The PDK used here is IHP SG13G2 with a modified .lib file: the timing, capacitance and power values were changed, while the .lef, .gds and wire RC files are unchanged. All results below are for the modified .lib, and differ from what the original PDK gives.

--- config.mk ---
export PLATFORM = ihp-sg13g2
export DESIGN_NAME = pointer_bank
export DESIGN_NICKNAME = d
export VERILOG_FILES = /design/src/rtl/ptrbank_pkg.sv /design/src/rtl/ptr_addsub.sv /design/src/rtl/pointer_bank.sv
export SDC_FILE = /design/constraint.sdc
export NUM_CORES = 1
export LEC_CHECK = 0
export ABC_AREA = 1
export BUFFER_PORTS_ARGS = -buffer_cell sg13g2_buf_2
export CAP_MARGIN = 20
export CORE_AREA = 20 20 154 130
export CTS_CLUSTER_DIAMETER = 100
export DETAILED_ROUTE_END_ITERATION = 7
export DIE_AREA = 0 0 174 150
export HOLD_SLACK_MARGIN = 0.1
export LIB_FILES = /design/modified/sg13g2_stdcell_typ_1p20V_25C.lib
export PLACE_DENSITY = 0.81
export SLEW_MARGIN = 5
export SYNTH_ARGS = -nofsm -noshare
export SYNTH_HDL_FRONTEND = slang
export SYNTH_HIERARCHICAL = 1
export SYNTH_SLANG_ARGS = --single-unit
--- constraint.sdc ---
create_clock -name clk -period 3.9 [get_ports clk]
set_input_delay 0.975 -clock clk [delete_from_list [all_inputs] [get_ports clk]]
set_output_delay 0.975 -clock clk [all_outputs]
set_load 0.02 [all_outputs]
--- src/rtl/ptrbank_pkg.sv ---
// Shared types for the pointer bank: operation codes, FSM states and the
// index-width derivation used to size op_idx / rd_idx.
package ptrbank_pkg;

  typedef enum logic [2:0] {
    OP_NOP    = 3'd0,
    OP_LDL    = 3'd1,
    OP_LDH    = 3'd2,
    OP_LDW    = 3'd3,
    OP_INC    = 3'd4,
    OP_DEC    = 3'd5,
    OP_ADDREL = 3'd6,
    OP_RSVD   = 3'd7
  } op_code_e;

  typedef enum logic {
    ST_IDLE = 1'b0,
    ST_FIX  = 1'b1
  } state_e;

  // Index width for a bank of num_ptr registers; never narrower than 1 bit.
  function automatic int calc_idx_w(input int num_ptr);
    return (num_ptr <= 2) ? 1 : $clog2(num_ptr);
  endfunction

endpackage

--- src/rtl/ptr_addsub.sv ---
// One byte slice of the pointer arithmetic: a + b + cin with carry out.
// Subtraction and signed offsets are expressed by the caller through b
// (all-ones for -1, sign-extension byte for the upper slice of ADDREL).
module ptr_addsub #(
  parameter int DATA_W = 8
) (
  input  logic [DATA_W-1:0] a,
  input  logic [DATA_W-1:0] b,
  input  logic              cin,
  output logic [DATA_W-1:0] sum,
  output logic              cout
);

  logic [DATA_W:0] full;

  // Widened add so the carry falls out as the top bit.
  assign full = {1'b0, a} + {1'b0, b} + {{DATA_W{1'b0}}, cin};
  assign {cout, sum} = full;

endmodule

--- src/rtl/pointer_bank.sv ---
// Bank of NUM_PTR pointers, each two BYTE_W halves, with byte loads, word
// load, increment/decrement and signed relative add.
// Build option POINTER_BANK_PAGE_PENALTY_EN: a page-crossing ADDREL spends
// an extra FIX cycle repairing the high half (low half written first).
// Without it every operation completes in one cycle and op_ready stays 1.
module pointer_bank
  import ptrbank_pkg::*;
#(
  parameter int BYTE_W  = 8,
  parameter int NUM_PTR = 3,
  parameter int IDX_W   = calc_idx_w(NUM_PTR)
) (
  input  logic                clk,
  input  logic                rst,
  input  logic                op_valid,
  output logic                op_ready,
  input  logic [2:0]          op_code,
  input  logic [IDX_W-1:0]    op_idx,
  input  logic [2*BYTE_W-1:0] op_data,
  input  logic [IDX_W-1:0]    rd_idx,
  output logic [2*BYTE_W-1:0] rd_ptr,
  output logic                done,
  output logic                page_cross,
  output logic                wrap,
  output logic                err
);

  localparam int PTR_W = 2 * BYTE_W;

`ifdef POINTER_BANK_PAGE_PENALTY_EN
  localparam bit PAGE_PENALTY = 1'b1;
`else
  localparam bit PAGE_PENALTY = 1'b0;
`endif

  logic [PTR_W-1:0]         ptr_q [NUM_PTR];
  state_e                   state;
  logic [IDX_W-1:0]         fix_idx;
  logic                     fix_neg;
  logic                     fix_wrap;

  op_code_e                 op;
  logic                     idx_ok;
  logic                     bad_op;
  logic                     accept;
  logic [PTR_W-1:0]         cur_ptr;
  logic [BYTE_W-1:0]        fix_hi;
  logic signed [BYTE_W-1:0] rel_off;

  logic [BYTE_W-1:0]        lo_a, lo_b, lo_sum, hi_a, hi_b, hi_ext, hi_sum;
  logic                     lo_cin, lo_cout, hi_cin, hi_cout, sub_neg;
  logic                     wrap_c, cross_c, go_fix;

  logic [IDX_W-1:0]         wr_sel;
  logic                     wr_lo, wr_hi;
  logic [BYTE_W-1:0]        wr_lo_val, wr_hi_val;

  assign op       = op_code_e'(op_code);
  assign rel_off  = op_data[BYTE_W-1:0];
  assign op_ready = (state == ST_IDLE);
  assign accept   = op_valid && op_ready;
  assign bad_op   = !idx_ok || (op == OP_RSVD);

  // Register-file read ports: operation target, FIX target and external read.
  always_comb begin
    cur_ptr = '0;
    fix_hi  = '0;
    rd_ptr  = '0;
    idx_ok  = 1'b0;
    for (int i = 0; i < NUM_PTR; i++) begin
      if (op_idx == IDX_W'(i)) begin
        cur_ptr = ptr_q[i];
        idx_ok  = 1'b1;
      end
      if (fix_idx == IDX_W'(i)) fix_hi = ptr_q[i][PTR_W-1:BYTE_W];
      if (rd_idx == IDX_W'(i))  rd_ptr = ptr_q[i];
    end
  end

  // Low-slice operands and the sign/extension byte for the high slice.
  always_comb begin
    lo_a    = cur_ptr[BYTE_W-1:0];
    lo_b    = '0;
    lo_cin  = 1'b0;
    hi_ext  = '0;
    sub_neg = 1'b0;
    case (op)
      OP_INC: lo_cin = 1'b1;
      OP_DEC: begin
        lo_b    = '1;
        hi_ext  = '1;
        sub_neg = 1'b1;
      end
      OP_ADDREL: begin
        lo_b    = rel_off;
        hi_ext  = {BYTE_W{rel_off[BYTE_W-1]}};
        sub_neg = rel_off[BYTE_W-1];
      end
      default: ;
    endcase
  end

  // In FIX the high slice is reused for the deferred +1/-1 on the stored target.
  assign hi_a   = (state == ST_FIX) ? fix_hi : cur_ptr[PTR_W-1:BYTE_W];
  assign hi_b   = (state == ST_FIX) ? {BYTE_W{fix_neg}} : hi_ext;
  assign hi_cin = (state == ST_FIX) ? ~fix_neg : lo_cout;

  ptr_addsub #(.DATA_W(BYTE_W)) u_add_lo (
    .a(lo_a), .b(lo_b), .cin(lo_cin), .sum(lo_sum), .cout(lo_cout)
  );

  ptr_addsub #(.DATA_W(BYTE_W)) u_add_hi (
    .a(hi_a), .b(hi_b), .cin(hi_cin), .sum(hi_sum), .cout(hi_cout)
  );

  // A negative addend wraps when no carry leaves the top; a positive one when it does.
  assign wrap_c  = sub_neg ? ~hi_cout : hi_cout;
  assign cross_c = (hi_sum != cur_ptr[PTR_W-1:BYTE_W]);
  assign go_fix  = PAGE_PENALTY && accept && !bad_op && (op == OP_ADDREL) && cross_c;

  // Decode which halves of which pointer are written this cycle.
  always_comb begin
    wr_sel    = op_idx;
    wr_lo     = 1'b0;
    wr_hi     = 1'b0;
    wr_lo_val = lo_sum;
    wr_hi_val = hi_sum;
    if (state == ST_FIX) begin
      wr_sel = fix_idx;
      wr_hi  = 1'b1;
    end else if (accept && !bad_op) begin
      case (op)
        OP_LDL: begin
          wr_lo     = 1'b1;
          wr_lo_val = op_data[BYTE_W-1:0];
        end
        OP_LDH: begin
          wr_hi     = 1'b1;
          wr_hi_val = op_data[BYTE_W-1:0];
        end
        OP_LDW: begin
          wr_lo     = 1'b1;
          wr_hi     = 1'b1;
          wr_lo_val = op_data[BYTE_W-1:0];
          wr_hi_val = op_data[PTR_W-1:BYTE_W];
        end
        OP_INC, OP_DEC: begin
          wr_lo = 1'b1;
          wr_hi = 1'b1;
        end
        OP_ADDREL: begin
          wr_lo = 1'b1;
          wr_hi = !go_fix;
        end
        default: ;
      endcase
    end
  end

  // Pointer storage, FSM and the registered completion pulse with its flags.
  always_ff @(posedge clk) begin
    if (rst) begin
      for (int i = 0; i < NUM_PTR; i++) ptr_q[i] <= '0;
      state      <= ST_IDLE;
      done       <= 1'b0;
      page_cross <= 1'b0;
      wrap       <= 1'b0;
      err        <= 1'b0;
    end else begin
      for (int i = 0; i < NUM_PTR; i++) begin
        if (wr_sel == IDX_W'(i)) begin
          if (wr_lo) ptr_q[i][BYTE_W-1:0]     <= wr_lo_val;
          if (wr_hi) ptr_q[i][PTR_W-1:BYTE_W] <= wr_hi_val;
        end
      end
      done       <= 1'b0;
      page_cross <= 1'b0;
      wrap       <= 1'b0;
      err        <= 1'b0;
      case (state)
        ST_FIX: begin
          state      <= ST_IDLE;
          done       <= 1'b1;
          page_cross <= 1'b1;
          wrap       <= fix_wrap;
        end
        default: begin
          if (op_valid) begin
            if (bad_op) begin
              done <= 1'b1;
              err  <= 1'b1;
            end else if (go_fix) begin
              state <= ST_FIX;
            end else begin
              done <= 1'b1;
              if (op == OP_INC || op == OP_DEC) wrap <= wrap_c;
              if (op == OP_ADDREL) begin
                page_cross <= cross_c;
                wrap       <= wrap_c;
              end
            end
          end
        end
      endcase
    end
  end

  // Context for the deferred high-half fix, captured when FIX is entered.
  always_ff @(posedge clk) begin
    if (go_fix) begin
      fix_idx  <= op_idx;
      fix_neg  <= sub_neg;
      fix_wrap <= wrap_c;
    end
  end

endmodule

--- ihp-sg13g2_excerpts/config.mk ---
# Some lines of ihp-sg13g2/config.mk
# A value set with ?= is a default, which the design's own settings replace.
export DONT_USE_CELLS += \
sg13g2_lgcp_1 \
sg13g2_sighold \
sg13g2_slgcp_1 \
sg13g2_dfrbp_2
export IO_PLACER_V ?= Metal2
export IO_PLACER_H ?= Metal3
export MIN_ROUTING_LAYER    ?= Metal2
export MAX_ROUTING_LAYER    ?= Metal5
--- ihp-sg13g2_excerpts/tech.lef ---
# Some lines of ihp-sg13g2/lef/sg13g2_tech.lef
LAYER Metal2
  TYPE ROUTING ;
  DIRECTION VERTICAL ;
  PITCH 0.48 ;
  WIDTH 0.20 ;
END Metal2
LAYER Metal3
  TYPE ROUTING ;
  DIRECTION HORIZONTAL ;
  PITCH 0.42 ;
  WIDTH 0.20 ;
END Metal3
LAYER Metal4
  TYPE ROUTING ;
  DIRECTION VERTICAL ;
  PITCH 0.48 ;
  WIDTH 0.20 ;
END Metal4
LAYER Metal5
  TYPE ROUTING ;
  DIRECTION HORIZONTAL ;
  PITCH 0.42 ;
  WIDTH 0.20 ;
END Metal5
# Some lines of ihp-sg13g2/lef/sg13g2_stdcell.lef
SITE CoreSite
  CLASS CORE ;
  SIZE 0.48 BY 3.78 ;
END CoreSite
--- ihp-sg13g2_excerpts/setRC.tcl ---
# Some lines of ihp-sg13g2/setRC.tcl
# Resistance in kohm and capacitance in pF, per um of wire. Final timing uses extracted values instead.
set_layer_rc -layer Metal2 -resistance 2.53519E-03 -capacitance 1.69121E-04
set_layer_rc -layer Metal3 -resistance 1.54329E-03 -capacitance 1.82832E-04
set_layer_rc -layer Metal4 -resistance 6.31424E-04 -capacitance 1.66454E-04
set_layer_rc -layer Metal5 -resistance 6.84051E-04 -capacitance 8.57431E-05
set_wire_rc -signal -resistance 2.07259E-03 -capacitance 1.73072E-04
set_wire_rc -clock -resistance 2.48603E-03 -capacitance 1.44812E-04
--- ihp-sg13g2_excerpts/modified/cells.lib ---
/* modified .lib (not the original values) */
/* Excerpt of the modified library that the flow read. Cells: for some kinds of gate, the type with
   the most total area after synthesis of run 1. Some cells of the worst setup path after synthesis
   of run 1 are included. Delay tables are given for some arcs of that path, cut to the rows and
   columns near its slews and loads. Where several tables fit an arc's edges, the slowest sets its
   delay; tables that set no delay on this path are left out. Further tables are examples, with
   their first few index points only. Everything else is left out. */
/* /design/modified/sg13g2_stdcell_typ_1p20V_25C.lib (modified) */
library (sg13g2_stdcell_typ_1p20V_25C) {
  delay_model : table_lookup;
  capacitive_load_unit (1,pf);
  leakage_power_unit : "1pW";
  time_unit : "1ns";
  voltage_unit : "1V";
  nom_voltage : 1.2;
  power_lut_template (POWER_7x7ds1) {
    variable_1 : input_transition_time;
    variable_2 : total_output_net_capacitance;
  }
  lu_table_template (TIMING_DELAY_7x7ds1) {
    variable_1 : input_net_transition;
    variable_2 : total_output_net_capacitance;
  }
  power_lut_template (passive_POWER_7x1ds1) {
    variable_1 : input_transition_time;
  }
  cell (sg13g2_a21oi_1) {
    area : 9.072;
    cell_leakage_power : 149.965;
    pin (Y) {
      direction : "output";
      function : "!((A1*A2)+B1)";
      max_capacitance : 0.3;
      timing () {
        related_pin : "A1";
        timing_sense : negative_unate;
        timing_type : combinational;
        cell_rise (TIMING_DELAY_7x7ds1) {
          index_1 ("0.0186, 0.0966");
          index_2 ("0.001, 0.0234");
          values ( \
            "0.0318989, 0.121518", \
            "0.0494005, 0.14359" \
          );
        }
      }
    }
    pin (A1) {
      direction : "input";
      capacitance : 0.00367698;
      rise_capacitance : 0.00364282;
      fall_capacitance : 0.00371114;
    }
    pin (A2) {
      direction : "input";
      capacitance : 0.00372038;
      rise_capacitance : 0.0037769;
      fall_capacitance : 0.00366386;
    }
    pin (B1) {
      direction : "input";
      capacitance : 0.00351151;
      rise_capacitance : 0.00359754;
      fall_capacitance : 0.0034255;
    }
  }
  cell (sg13g2_and2_1) {
    area : 9.072;
    cell_leakage_power : 181.645;
    pin (X) {
      direction : "output";
      function : "(A*B)";
      max_capacitance : 0.3;
      timing () {
        related_pin : "A";
        timing_sense : positive_unate;
        timing_type : combinational;
        cell_rise (TIMING_DELAY_7x7ds1) {
          index_1 ("0.0186, 0.0966");
          index_2 ("0.001, 0.0234");
          values ( \
            "0.0404415, 0.0824", \
            "0.0600772, 0.102629" \
          );
        }
      }
    }
    pin (A) {
      direction : "input";
      capacitance : 0.00277139;
      rise_capacitance : 0.00277336;
      fall_capacitance : 0.00276941;
    }
    pin (B) {
      direction : "input";
      capacitance : 0.00276437;
      rise_capacitance : 0.00282256;
      fall_capacitance : 0.00270619;
    }
  }
  cell (sg13g2_buf_16) {
    area : 45.36;
    cell_leakage_power : 1537.78;
    pin (X) {
      direction : "output";
      function : "A";
      max_capacitance : 4.8;
    }
    pin (A) {
      direction : "input";
      capacitance : 0.0161974;
      rise_capacitance : 0.016469;
      fall_capacitance : 0.0159258;
    }
  }
  cell (sg13g2_buf_4) {
    area : 14.5152;
    pin (X) {
      direction : "output";
      function : "A";
      max_capacitance : 1.2;
      timing () {
        related_pin : "A";
        timing_sense : positive_unate;
        timing_type : combinational;
        cell_rise (TIMING_DELAY_7x7ds1) {
          index_1 ("0.0186, 0.0966");
          index_2 ("0.001, 0.0936");
          values ( \
            "0.0736972, 0.152331", \
            "0.117064, 0.196928" \
          );
        }
      }
    }
    pin (A) {
      direction : "input";
      capacitance : 0.00351704;
      rise_capacitance : 0.00366624;
      fall_capacitance : 0.00336785;
    }
  }
  cell (sg13g2_dfrbpq_1) {
    area : 48.9888;
    cell_leakage_power : 929.139;
    pin (Q) {
      direction : "output";
      function : "IQ";
      max_capacitance : 0.3;
      timing () {
        related_pin : "CLK";
        timing_sense : non_unate;
        timing_type : rising_edge;
        cell_rise (TIMING_DELAY_7x7ds1) {
          index_1 ("0.0186, 0.0966, 0.174");
          index_2 ("0.001, 0.0234");
          values ( \
            "0.161001, 0.228203", \
            "0.199699, 0.267493", \
            "0.226139, 0.293807" \
          );
        }
      }
    }
    pin (CLK) {
      direction : "input";
      capacitance : 0.00243732;
      rise_capacitance : 0.00261303;
      fall_capacitance : 0.00223232;
      internal_power () {
        rise_power (passive_POWER_7x1ds1) {
          index_1 ("0.0186, 0.0966");
          values ( \
            "0.00574434, 0.00554346" \
          );
        }
      }
    }
    pin (D) {
      direction : "input";
      capacitance : 0.00124927;
      rise_capacitance : 0.00124039;
      fall_capacitance : 0.00125815;
    }
    pin (RESET_B) {
      direction : "input";
      capacitance : 0.00447626;
      rise_capacitance : 0.004485;
      fall_capacitance : 0.00446897;
    }
    ff (IQ,IQN) {
      clear : "RESET_B'";
      clocked_on : "CLK";
      next_state : "D";
    }
  }
  cell (sg13g2_inv_1) {
    area : 5.4432;
    cell_leakage_power : 95.7649;
    pin (Y) {
      direction : "output";
      function : "!(A)";
      max_capacitance : 0.3;
    }
    pin (A) {
      direction : "input";
      capacitance : 0.00263805;
      rise_capacitance : 0.00268566;
      fall_capacitance : 0.00259045;
    }
  }
  cell (sg13g2_inv_2) {
    area : 7.2576;
    pin (Y) {
      direction : "output";
      function : "!(A)";
      max_capacitance : 0.6;
      timing () {
        related_pin : "A";
        timing_sense : negative_unate;
        timing_type : combinational;
        cell_fall (TIMING_DELAY_7x7ds1) {
          index_1 ("0.0186, 0.0966, 0.174");
          index_2 ("0.001, 0.0468");
          values ( \
            "0.00934351, 0.0387001", \
            "0.0184778, 0.0633145", \
            "0.0231996, 0.0816426" \
          );
        }
      }
    }
    pin (A) {
      direction : "input";
      capacitance : 0.00522089;
      rise_capacitance : 0.00531429;
      fall_capacitance : 0.00512748;
    }
  }
  cell (sg13g2_nand2_1) {
    area : 7.2576;
    cell_leakage_power : 89.3702;
    pin (Y) {
      direction : "output";
      function : "!(A*B)";
      max_capacitance : 0.3;
      internal_power () {
        related_pin : "B";
        rise_power (POWER_7x7ds1) {
          index_1 ("0.0186, 0.0966");
          index_2 ("0.001, 0.0234");
          values ( \
            "0.00122762, 0.00132047", \
            "0.00113161, 0.0012348" \
          );
        }
      }
    }
    pin (A) {
      direction : "input";
      capacitance : 0.00282821;
      rise_capacitance : 0.00286909;
      fall_capacitance : 0.00278734;
    }
    pin (B) {
      direction : "input";
      capacitance : 0.00291856;
      rise_capacitance : 0.00303411;
      fall_capacitance : 0.002803;
    }
  }
  cell (sg13g2_nand2_2) {
    area : 10.8864;
    pin (Y) {
      direction : "output";
      function : "!(A*B)";
      max_capacitance : 0.6;
      timing () {
        related_pin : "A";
        timing_sense : negative_unate;
        timing_type : combinational;
        cell_rise (TIMING_DELAY_7x7ds1) {
          index_1 ("0.0186, 0.0966");
          index_2 ("0.001, 0.0468");
          values ( \
            "0.0167647, 0.0710883", \
            "0.031957, 0.106069" \
          );
        }
      }
    }
    pin (A) {
      direction : "input";
      capacitance : 0.00547979;
      rise_capacitance : 0.00557054;
      fall_capacitance : 0.00538905;
    }
    pin (B) {
      direction : "input";
      capacitance : 0.00559887;
      rise_capacitance : 0.00583326;
      fall_capacitance : 0.00536447;
    }
  }
  cell (sg13g2_nor2_1) {
    area : 7.2576;
    cell_leakage_power : 144.287;
    pin (Y) {
      direction : "output";
      function : "!(A+B)";
      max_capacitance : 0.3;
    }
    pin (A) {
      direction : "input";
      capacitance : 0.00322312;
      rise_capacitance : 0.00319291;
      fall_capacitance : 0.00325333;
    }
    pin (B) {
      direction : "input";
      capacitance : 0.0030942;
      rise_capacitance : 0.00317234;
      fall_capacitance : 0.00301606;
    }
  }
  cell (sg13g2_nor2_2) {
    area : 10.8864;
    pin (Y) {
      direction : "output";
      function : "!(A+B)";
      max_capacitance : 0.3;
      timing () {
        related_pin : "B";
        timing_sense : negative_unate;
        timing_type : combinational;
        cell_rise (TIMING_DELAY_7x7ds1) {
          index_1 ("0.0186, 0.0966");
          index_2 ("0.001, 0.0234, 0.039");
          values ( \
            "0.0288866, 0.092365, 0.134827", \
            "0.047974, 0.123915, 0.16733" \
          );
        }
      }
    }
    pin (A) {
      direction : "input";
      capacitance : 0.00615152;
      rise_capacitance : 0.00610306;
      fall_capacitance : 0.00619998;
    }
    pin (B) {
      direction : "input";
      capacitance : 0.00594058;
      rise_capacitance : 0.00609619;
      fall_capacitance : 0.00578496;
    }
  }
  cell (sg13g2_o21ai_1) {
    area : 9.072;
    cell_leakage_power : 121.574;
    pin (Y) {
      direction : "output";
      function : "!((A1+A2)*B1)";
      max_capacitance : 0.3;
      timing () {
        related_pin : "A2";
        timing_sense : negative_unate;
        timing_type : combinational;
        cell_rise (TIMING_DELAY_7x7ds1) {
          index_1 ("0.0186, 0.0966, 0.174");
          index_2 ("0.001, 0.0234, 0.039");
          values ( \
            "0.0426932, 0.157946, 0.236327", \
            "0.0641651, 0.183954, 0.262593", \
            "0.0792357, 0.20936, 0.288319" \
          );
        }
      }
      internal_power () {
        related_pin : "B1";
        rise_power (POWER_7x7ds1) {
          index_1 ("0.0186, 0.0966");
          index_2 ("0.001, 0.0234, 0.039");
          values ( \
            "0.00112199, 0.00146223, 0.00145718", \
            "0.00102038, 0.00130586, 0.00133168" \
          );
        }
      }
    }
    pin (A1) {
      direction : "input";
      capacitance : 0.00343898;
      rise_capacitance : 0.00353346;
      fall_capacitance : 0.0033445;
    }
    pin (A2) {
      direction : "input";
      capacitance : 0.00340741;
      rise_capacitance : 0.00359809;
      fall_capacitance : 0.00321673;
    }
    pin (B1) {
      direction : "input";
      capacitance : 0.00327382;
      rise_capacitance : 0.00336561;
      fall_capacitance : 0.00318203;
    }
  }
  cell (sg13g2_or2_1) {
    area : 9.072;
    cell_leakage_power : 132.129;
    pin (X) {
      direction : "output";
      function : "(A+B)";
      max_capacitance : 0.3;
      timing () {
        related_pin : "A";
        timing_sense : positive_unate;
        timing_type : combinational;
        cell_rise (TIMING_DELAY_7x7ds1) {
          index_1 ("0.0186, 0.0966, 0.174");
          index_2 ("0.001, 0.0234, 0.039");
          values ( \
            "0.055803, 0.121118, 0.164116", \
            "0.0925951, 0.158428, 0.201479", \
            "0.116322, 0.183015, 0.226026" \
          );
        }
      }
    }
    pin (A) {
      direction : "input";
      capacitance : 0.00241938;
      rise_capacitance : 0.00241011;
      fall_capacitance : 0.00242863;
    }
    pin (B) {
      direction : "input";
      capacitance : 0.00225118;
      rise_capacitance : 0.00230198;
      fall_capacitance : 0.00220036;
    }
  }
  cell (sg13g2_tiehi) {
    area : 7.2576;
    cell_leakage_power : 71.4213;
    pin (L_HI) {
      direction : "output";
      function : "1";
    }
  }
  cell (sg13g2_xor2_1) {
    area : 14.5152;
    cell_leakage_power : 304.948;
    pin (X) {
      direction : "output";
      function : "(A^B)";
      max_capacitance : 0.3;
      timing () {
        related_pin : "A";
        timing_sense : positive_unate;
        timing_type : combinational;
        when : "!B";
        cell_rise (TIMING_DELAY_7x7ds1) {
          index_1 ("0.0186, 0.0966, 0.174");
          index_2 ("0.001, 0.0234");
          values ( \
            "0.0732721, 0.209753", \
            "0.110876, 0.246666", \
            "0.136284, 0.271429" \
          );
        }
      }
    }
    pin (A) {
      direction : "input";
      capacitance : 0.00712413;
      rise_capacitance : 0.00720893;
      fall_capacitance : 0.00703933;
    }
    pin (B) {
      direction : "input";
      capacitance : 0.00636816;
      rise_capacitance : 0.00646879;
      fall_capacitance : 0.00626752;
    }
  }
}
(results with the modified .lib)
# Cells and area after synthesis of run 1, for the excerpt's cell types
[synth_cell_usage]
columns = ["lib_cell", "n", "total_area_um2"]
rows = [
  ["dfrbpq_1", 52, 2547.4],
  ["nand2_1", 193, 1400.7],
  ["o21ai_1", 57, 517.1],
  ["inv_1", 86, 468.1],
  ["a21oi_1", 46, 417.3],
  ["nand2_2", 27, 293.9],
  ["buf_16", 5, 226.8],
  ["xor2_1", 13, 188.7],
  ["or2_1", 12, 108.9],
  ["buf_4", 7, 101.6],
  ["and2_1", 9, 81.6],
  ["inv_2", 10, 72.6],
  ["nor2_1", 10, 72.6],
  ["nor2_2", 6, 65.3],
  ["tiehi", 1, 7.3],
  ["types not in the excerpt (15)", 114, 1114.0],
  ["all cells", 648, 7684.0],
]

# Cell delays on the worst setup path before layout of run 1
# Ideal clock, no wire load.
[synth_launch]
kind = "input port to flip-flop"
input_arrival_ns = 0.9750
[synth_arcs]
columns = ["lib_cell", "pins", "edges", "input_slew_ns", "output_load_pF", "cell_delay_ns", "out_arrival_ns"]
rows = [
  ["buf_4", "A->X", "rise->rise", 0.0000, 0.0239, 0.0827, 1.0577],
  ["inv_1", "A->Y", "rise->fall", 0.0418, 0.0088, 0.0252, 1.0829],
  ["nor2_2", "B->Y", "fall->rise", 0.0200, 0.0197, 0.0826, 1.1654],
  ["buf_2", "A->X", "rise->rise", 0.0913, 0.0287, 0.1394, 1.3048],
  ["nand2_1", "A->Y", "rise->fall", 0.0732, 0.0028, 0.0450, 1.3498],
  ["nand3_1", "B->Y", "fall->rise", 0.0322, 0.0053, 0.0386, 1.3884],
  ["inv_2", "A->Y", "rise->fall", 0.0358, 0.0116, 0.0189, 1.4074],
  ["nor2_2", "A->Y", "fall->rise", 0.0144, 0.0093, 0.0583, 1.4656],
  ["a21oi_2", "B1->Y", "rise->fall", 0.0517, 0.0095, 0.0274, 1.4931],
  ["o21ai_1", "A2->Y", "fall->rise", 0.0462, 0.0093, 0.0938, 1.5869],
  ["nand2_1", "A->Y", "rise->fall", 0.0948, 0.0054, 0.0610, 1.6479],
  ["nand2_2", "A->Y", "fall->rise", 0.0459, 0.0120, 0.0368, 1.6847],
  ["(+11 left out)", "-", "-", "-", "-", "-", "-"],
  ["o21ai_1", "A2->Y", "fall->rise", 0.0351, 0.0093, 0.0905, 2.1836],
  ["nand2_1", "A->Y", "rise->fall", 0.0940, 0.0054, 0.0608, 2.2444],
  ["nand2_2", "A->Y", "fall->rise", 0.0475, 0.0119, 0.0371, 2.2814],
  ["nand2_2", "A->Y", "rise->fall", 0.0393, 0.0108, 0.0459, 2.3273],
  ["nand2_2", "A->Y", "fall->rise", 0.0389, 0.0119, 0.0349, 2.3622],
  ["nand2b_2", "B->Y", "rise->fall", 0.0432, 0.0054, 0.0365, 2.3987],
  ["nand2_2", "A->Y", "fall->rise", 0.0276, 0.0065, 0.0253, 2.4240],
  ["nand3_1", "A->Y", "rise->fall", 0.0216, 0.0063, 0.0634, 2.4874],
  ["a21oi_1", "A1->Y", "fall->rise", 0.0641, 0.0072, 0.0677, 2.5551],
  ["xor2_1", "A->X", "rise->rise", 0.0646, 0.0029, 0.1067, 2.6618],
  ["nand3_1", "A->Y", "rise->fall", 0.0906, 0.0030, 0.0660, 2.7278],
  ["nor3_1", "C->Y", "fall->rise", 0.0508, 0.0012, 0.0627, 2.7906],
]
[synth_path_end]
t_arrival_ns = 2.7906
required_time_ns = 3.7669
slack_ns = 0.9763

(results with the modified .lib)
==> results of run 1 <==
-- report_power, final --
group          internal (mW)  total (mW)  switching (mW)
Sequential             0.397       0.420          0.0227
Combinational         0.0640       0.231           0.167
Clock                 0.0613       0.181           0.119
Total                  0.523       0.832           0.309
-- placed cells by master (no fill, tap or decap), types with 4 or more instances in the layout --
master	count
nand2_1	193
o21ai_1	57
inv_2	10
dfrbpq_1	52
nor3_1	4
buf_4	9
a21oi_1	46
inv_1	90
nand2_2	27
xnor2_1	5
buf_2	45
and2_1	9
nand2b_1	36
or2_1	12
nand3_1	44
nor2_2	6
tiehi	53
nor2_1	10
xor2_1	13
buf_1	29
-- through the flow --
stage                     setup WS, ns  total power [mW]
after detailed placement         0.666             0.650
after floorplan                  0.976             0.585
after global placement           0.765             0.640
final                            0.850             0.832
after CTS                        0.918             0.834
after global routing             0.693             0.888
-- layout make-up --
cell class | count | area (um2)
clock buffer | 9 | 131
inverter | 97 | 552
fill | 815 | 5760
sequential | 52 | 2550
clock inverter | 4 | 21.8
timing repair buffer | 74 | 619
tie | 53 | 385
multi-input combinational | 472 | 4110
-- cell families (layout without fill, tap and decap cells) --
| logic type | Yosys count | count (layout) | share of synthesized area [%] |
|---|---|---|---|
| AOI/OAI and AO/OA | 105 | 105 | 12.5 |
| and+or+nand+nor | 349 | 349 | 37.5 |
| other | 1 | 53 | 0.0945 |
| DFF | 52 | 52 | 33.2 |
| buffers and inverters | 123 | 184 | 13.3 |
| xor gates and xnor gates | 18 | 18 | 3.40 |
-- per-layer routing --
| metal | routed length, um | vias up | track usage, % |
|---|---|---|---|
| Metal1 | - | 2209 | - |
| Metal5 | 25 | - | 0 |
| Metal2 | 8110 | 1946 | 20.8 |
| Metal3 | 7660 | 183 | 14.5 |
| Metal4 | 853 | 4 | 0.396 |
-- flip-flops by register name, summed over array words and instances (netlist names) --
name and flops:
wrap 1, done 1, page_cross 1, ptr_q 48
err 1
-- how the worst max path moves through the flow --
| stage | start | endpoint |
|---|---|---|
| after floorplan | op_idx[1] | wrap |
| after global placement | op_idx[0] | wrap |
| after detailed placement | op_idx[0] | page_cross |
| after CTS | op_idx[0] | page_cross |
| after global routing | op_idx[0] | page_cross |
| final | op_idx[0] | ptr_q[0][15] |
-- worst min-delay path: cells and delay by family (launching register included) --
family | cells | cell delay (ns)
flops | 1 | 0.20
compound gates | 1 | 0.04
buf+inv | 1 | 0.02
==> metrics.txt, run 1 <==
status completed; drt via density 5.71; worst rel slew slack 87.6%; RSZ-0062 raised after global routing no; # clock sinks 52; crit share post-route 78.2%; Yosys warnings 8; grt ovf 0; Detailed Place HPWL 13.7 mm; Synth top cells by count nand2_1, inv_1, o21ai_1; DRC Markers 0; post-route ant nets 0; largest area contributor in the synthesized netlist dfrbpq_1; post-route cell area 8360 um2; first-pass GRT wire length 26.2 mm; Main synth FF type dfrbpq_1; initial cell density of the core 54.4%; Hold Fails Final Rpt 0; Rows 28; start of the worst register-to-register path ptr_q[0][1]; CTS buffer count 9; Final min period 3.05 ns; largest net degree at the start of global routing 9; CTS Hold Bufs 0; Max-cap violations 0; Sum Neg Setup Slack 0 ns; Seq/Total Area, Yosys 33.2%; FF-to-FF setup slack 1.82 ns; share of cells above drive strength 1 13.7%; TritonCTS clock tree built; DR vias 4342; top-count cell post-synth nand2_1; Final setup viols 0; CP max stage delay 0.19 ns; Post-Syn Area per Cell 11.9 um2; Levels on crit path 37; Hold Path Stages 2; WL per Instance 21.9 um; Synth cell types 30; Worst Skew 0.0135 ns; die height 150 um; Cells after Synth 648; Worst EP arrival 3.17 ns; post-CTS sizing 0; max-fanout violation count 0; fmax 328 MHz; number of H-tree levels 3; Leakage Power 496 nW; WHS Endpoint ptr_q[2][8]; Finished Layout Cells 761; # Taps 0; Slew Limit Fails 0; Worst path top cell family by delay simple AND/OR/NAND/NOR gates; crit-path max FO 6; CTS clk-pin slew, worst paths 0.05 ns; CP max-delay cell buf_1; Die Area 26100 um2; initial antenna violation count 0; hold_ws 0.291 ns; initial DRC count 303; Clock Tree Buf Depth 2; final net count 785; Setup Buffers After CTS 0; most area-consuming cells after synthesis dfrbpq_1, nand2_1, o21ai_1; Peak VDD IR 3.00 mV; Core ar. 14100 um2; synthesized cell area 7680 um2; Crit path top cell by count nand2_2; hold path start ptr_q[2][8]; placed inst area 8210 um2; worst min-delay path class reg -> reg; Cell Pwr Density 99.5 nW/um2; Skew-Pair Late Insertion Delay 0.25 ns; clk root buf buf_4; Inst Count DP 748; CP endpoint kind register; Setup crit start kind input pin; number of synthesized register bits 52; drt total wl 16.7 mm; number of global-route vias before repair 4204; Placer Congestion 0.534; Synth top area share 33.2%; Initial DRT Pass Iterations 5; FF-to-FF End ptr_q[0][15]; num ports 47; port bufs 45; worst slew pin tran 0.311 ns; ant diodes 0; area grow syn2layout 8.81%; WS Path Type in -> reg; final core occ 59.2%; Tot GR Track Use 8.71%; Die X-Extent 174 um; crit path buf inv count 4; CP required 4.02 ns; R2R cell count 32
Note: power is estimated with default switching activity, not from simulation.
==> inputs of run 2 (changes only) <==
==> constraint.sdc (replaced) <==
create_clock -name clk -period 2.9 [get_ports clk]
set_input_delay 0.725 -clock clk [delete_from_list [all_inputs] [get_ports clk]]
set_output_delay 0.725 -clock clk [all_outputs]
set_load 0.02 [all_outputs]
(results with the modified .lib)
==> run 2 against run 1 <==
Against the previous run: first-iteration DRC count fell by 17%; power rose by 34%; largest power group unchanged; final cell count rose by 0.26%; sequential share of layout area fell by 0.059 points; utilization rose by 0.12 points; combinational power rose by 35%; critical path type unchanged; critical endpoint is now page_cross; via count fell by 1.9%; critical path depth fell by 6; clock skew fell by 0.0021 ns.
==> metrics.txt, run 2 (synthesis gave the netlist of run 1 again) <==
CTS Hold Bufs 0 (unchanged); largest net degree at the start of global routing 9 (unchanged); post-route ant nets 0 (unchanged); number of global-route vias before repair 4081 (was 4204); worst min-delay path class reg -> reg (unchanged); fmax 376 MHz; worst slew pin tran 0.297 ns (was 0.311 ns); Final min period 2.66 ns; Setup WS post-layout 0.238 ns (was 0.850 ns); Tot GR Track Use 8.61% (was 8.71%); CP max-delay cell nand3_1 (was buf_1); TritonCTS clock tree built (unchanged); CTS buffer count 9 (unchanged); Worst Skew 0.0113 ns (was 0.0135 ns); pre-CTS WS 0.0352 ns (was 0.666 ns); final core occ 59.3% (was 59.2%); Top reg by flops ptr_q (unchanged); DR vias 4258 (was 4342); Placer Congestion 0.533 (was 0.534); max reg flops 48 (unchanged); most frequent cells in the layout nand2_1, inv_1, o21ai_1, tiehi, dfrbpq_1 (unchanged); fillers 836 (was 815); WS Path Type in -> reg (unchanged); Clock Tree Buf Depth 2 (unchanged); Leakage Power 489 nW (was 496 nW); max-fanout violation count 0 (unchanged); Core ar. 14100 um2 (unchanged); Worst EP arrival 2.79 ns (was 3.17 ns); Skew-Pair Late Insertion Delay 0.25 ns (about the same); number of H-tree levels 3 (unchanged); # clock sinks 52 (unchanged); Setup crit start kind input pin (unchanged); switching share of power 37.0% (was 37.2%); CTS clk-pin slew, worst paths 0.05 ns (about the same); CP max stage delay 0.20 ns (was 0.19 ns); Die Area 26100 um2 (unchanged); Sequential Power Share 50.4% (was 50.5%); Detailed Place HPWL 13.6 mm (was 13.7 mm); Setup Buffers After CTS 0 (unchanged); CP required 3.03 ns (was 4.02 ns); Pwr Total 1.12 mW (was 832 uW); clock network fraction of total power 21.8% (was 21.7%); grt ovf 0 (unchanged); Worst path top cell family by delay simple AND/OR/NAND/NOR gates (unchanged); clk root buf buf_4 (unchanged); first-pass GRT wire length 25.9 mm (was 26.2 mm); hold_ws 0.289 ns (was 0.291 ns); Crit path top cell by count nand2_2 (unchanged); initial antenna violation count 0 (unchanged); Hold Fails Final Rpt 0 (unchanged); final net count 787 (was 785); initial cell density of the core 54.4% (unchanged); crit share post-route 91.8%; num ports 47 (unchanged); placed inst area 8220 um2 (was 8210 um2); drt total wl 16.5 mm (was 16.7 mm); Die X-Extent 174 um (unchanged); Sum Neg Setup Slack 0 ns (unchanged); Max-cap violations 0 (unchanged); crit path buf inv count 1 (was 4); worst rel slew slack 88.2% (was 87.6%); Cell Pwr Density 133 nW/um2 (was 99.5 nW/um2); initial DRC count 253 (was 303); Rows 28 (unchanged); Inst Count DP 750 (was 748); drt via density 5.58 (was 5.71); Initial DRT Pass Iterations 4 (was 5); crit-path max FO 8 (was 6); combinational share of power 27.8% (about the same); # Taps 0 (unchanged); P_int 703 uW (was 523 uW); ant diodes 0 (unchanged); NetSw 414 uW (was 309 uW); Final setup viols 0 (unchanged); Slew Limit Fails 0 (unchanged); share of cells above drive strength 1 13.8% (was 13.7%); Peak VDD IR 2.01 mV (was 3.00 mV); post-route cell area 8380 um2 (was 8360 um2); CP endpoint kind register (unchanged); port bufs 45 (unchanged); WL per Instance 21.6 um (was 21.9 um); status completed (unchanged); FF-to-FF setup slack 0.80 ns (was 1.82 ns); DRC Markers 0 (unchanged); die height 150 um (unchanged); post-CTS sizing 0 (unchanged); area grow syn2layout 9.02% (was 8.81%); Finished Layout Cells 763 (was 761); most common cell after layout, fill and taps aside nand2_1 (unchanged); RSZ-0062 raised after global routing no (unchanged)
run 2: path summary, 6_finish.rpt:
check | cells past startpoint | startpoint | to
max | 31 | op_code[2] | page_cross
min | 2 | ptr_q[2][9] | ptr_q[2][9]
min reg2reg | 2 | ptr_q[2][9] | ptr_q[2][9]
max reg2reg | 32 | ptr_q[1][1] | page_cross
run 2: worst register-to-register path, delay by kind of cell (launching register included):
| kind | cells | stage delay (ns) |
|---|---|---|
| flip-flops | 1 | 0.21 |
| AO/OA/AOI/OAI | 5 | 0.40 |
| AND/OR/NAND/NOR | 27 | 1.38 |
run 2: area by class of cell:
| class | instances | area, um2 | share of cell area [%] |
|---|---|---|---|
| multi-input combinational | 472 | 4110 | 49.0 |
| inverter | 97 | 552 | 6.58 |
| timing repair buffer | 76 | 635 | 7.58 |
| tie | 53 | 385 | 4.59 |
| clock inverter | 4 | 21.8 | 0.260 |
| sequential | 52 | 2550 | 30.4 |
| clock buffer | 9 | 131 | 1.56 |
run 2: layer usage:
| metal | track usage, % | wire [um] | up-vias |
|---|---|---|---|
| Metal5 | 0 | 13 | - |
| Metal1 | - | - | 2213 |
| Metal4 | 0.0720 | 843 | 2 |
| Metal3 | 13.6 | 7310 | 181 |
| Metal2 | 21.8 | 8300 | 1862 |
run 2: power groups by stage:
stage | clock network (mW) | logic [mW] | registers, mW
detailed placement | 0 | 0.303 | 0.569
floorplan | 0 | 0.228 | 0.559
global placement | 0 | 0.292 | 0.567
CTS | 0.252 | 0.305 | 0.562
global route | 0.274 | 0.348 | 0.566
finish | 0.243 | 0.311 | 0.563
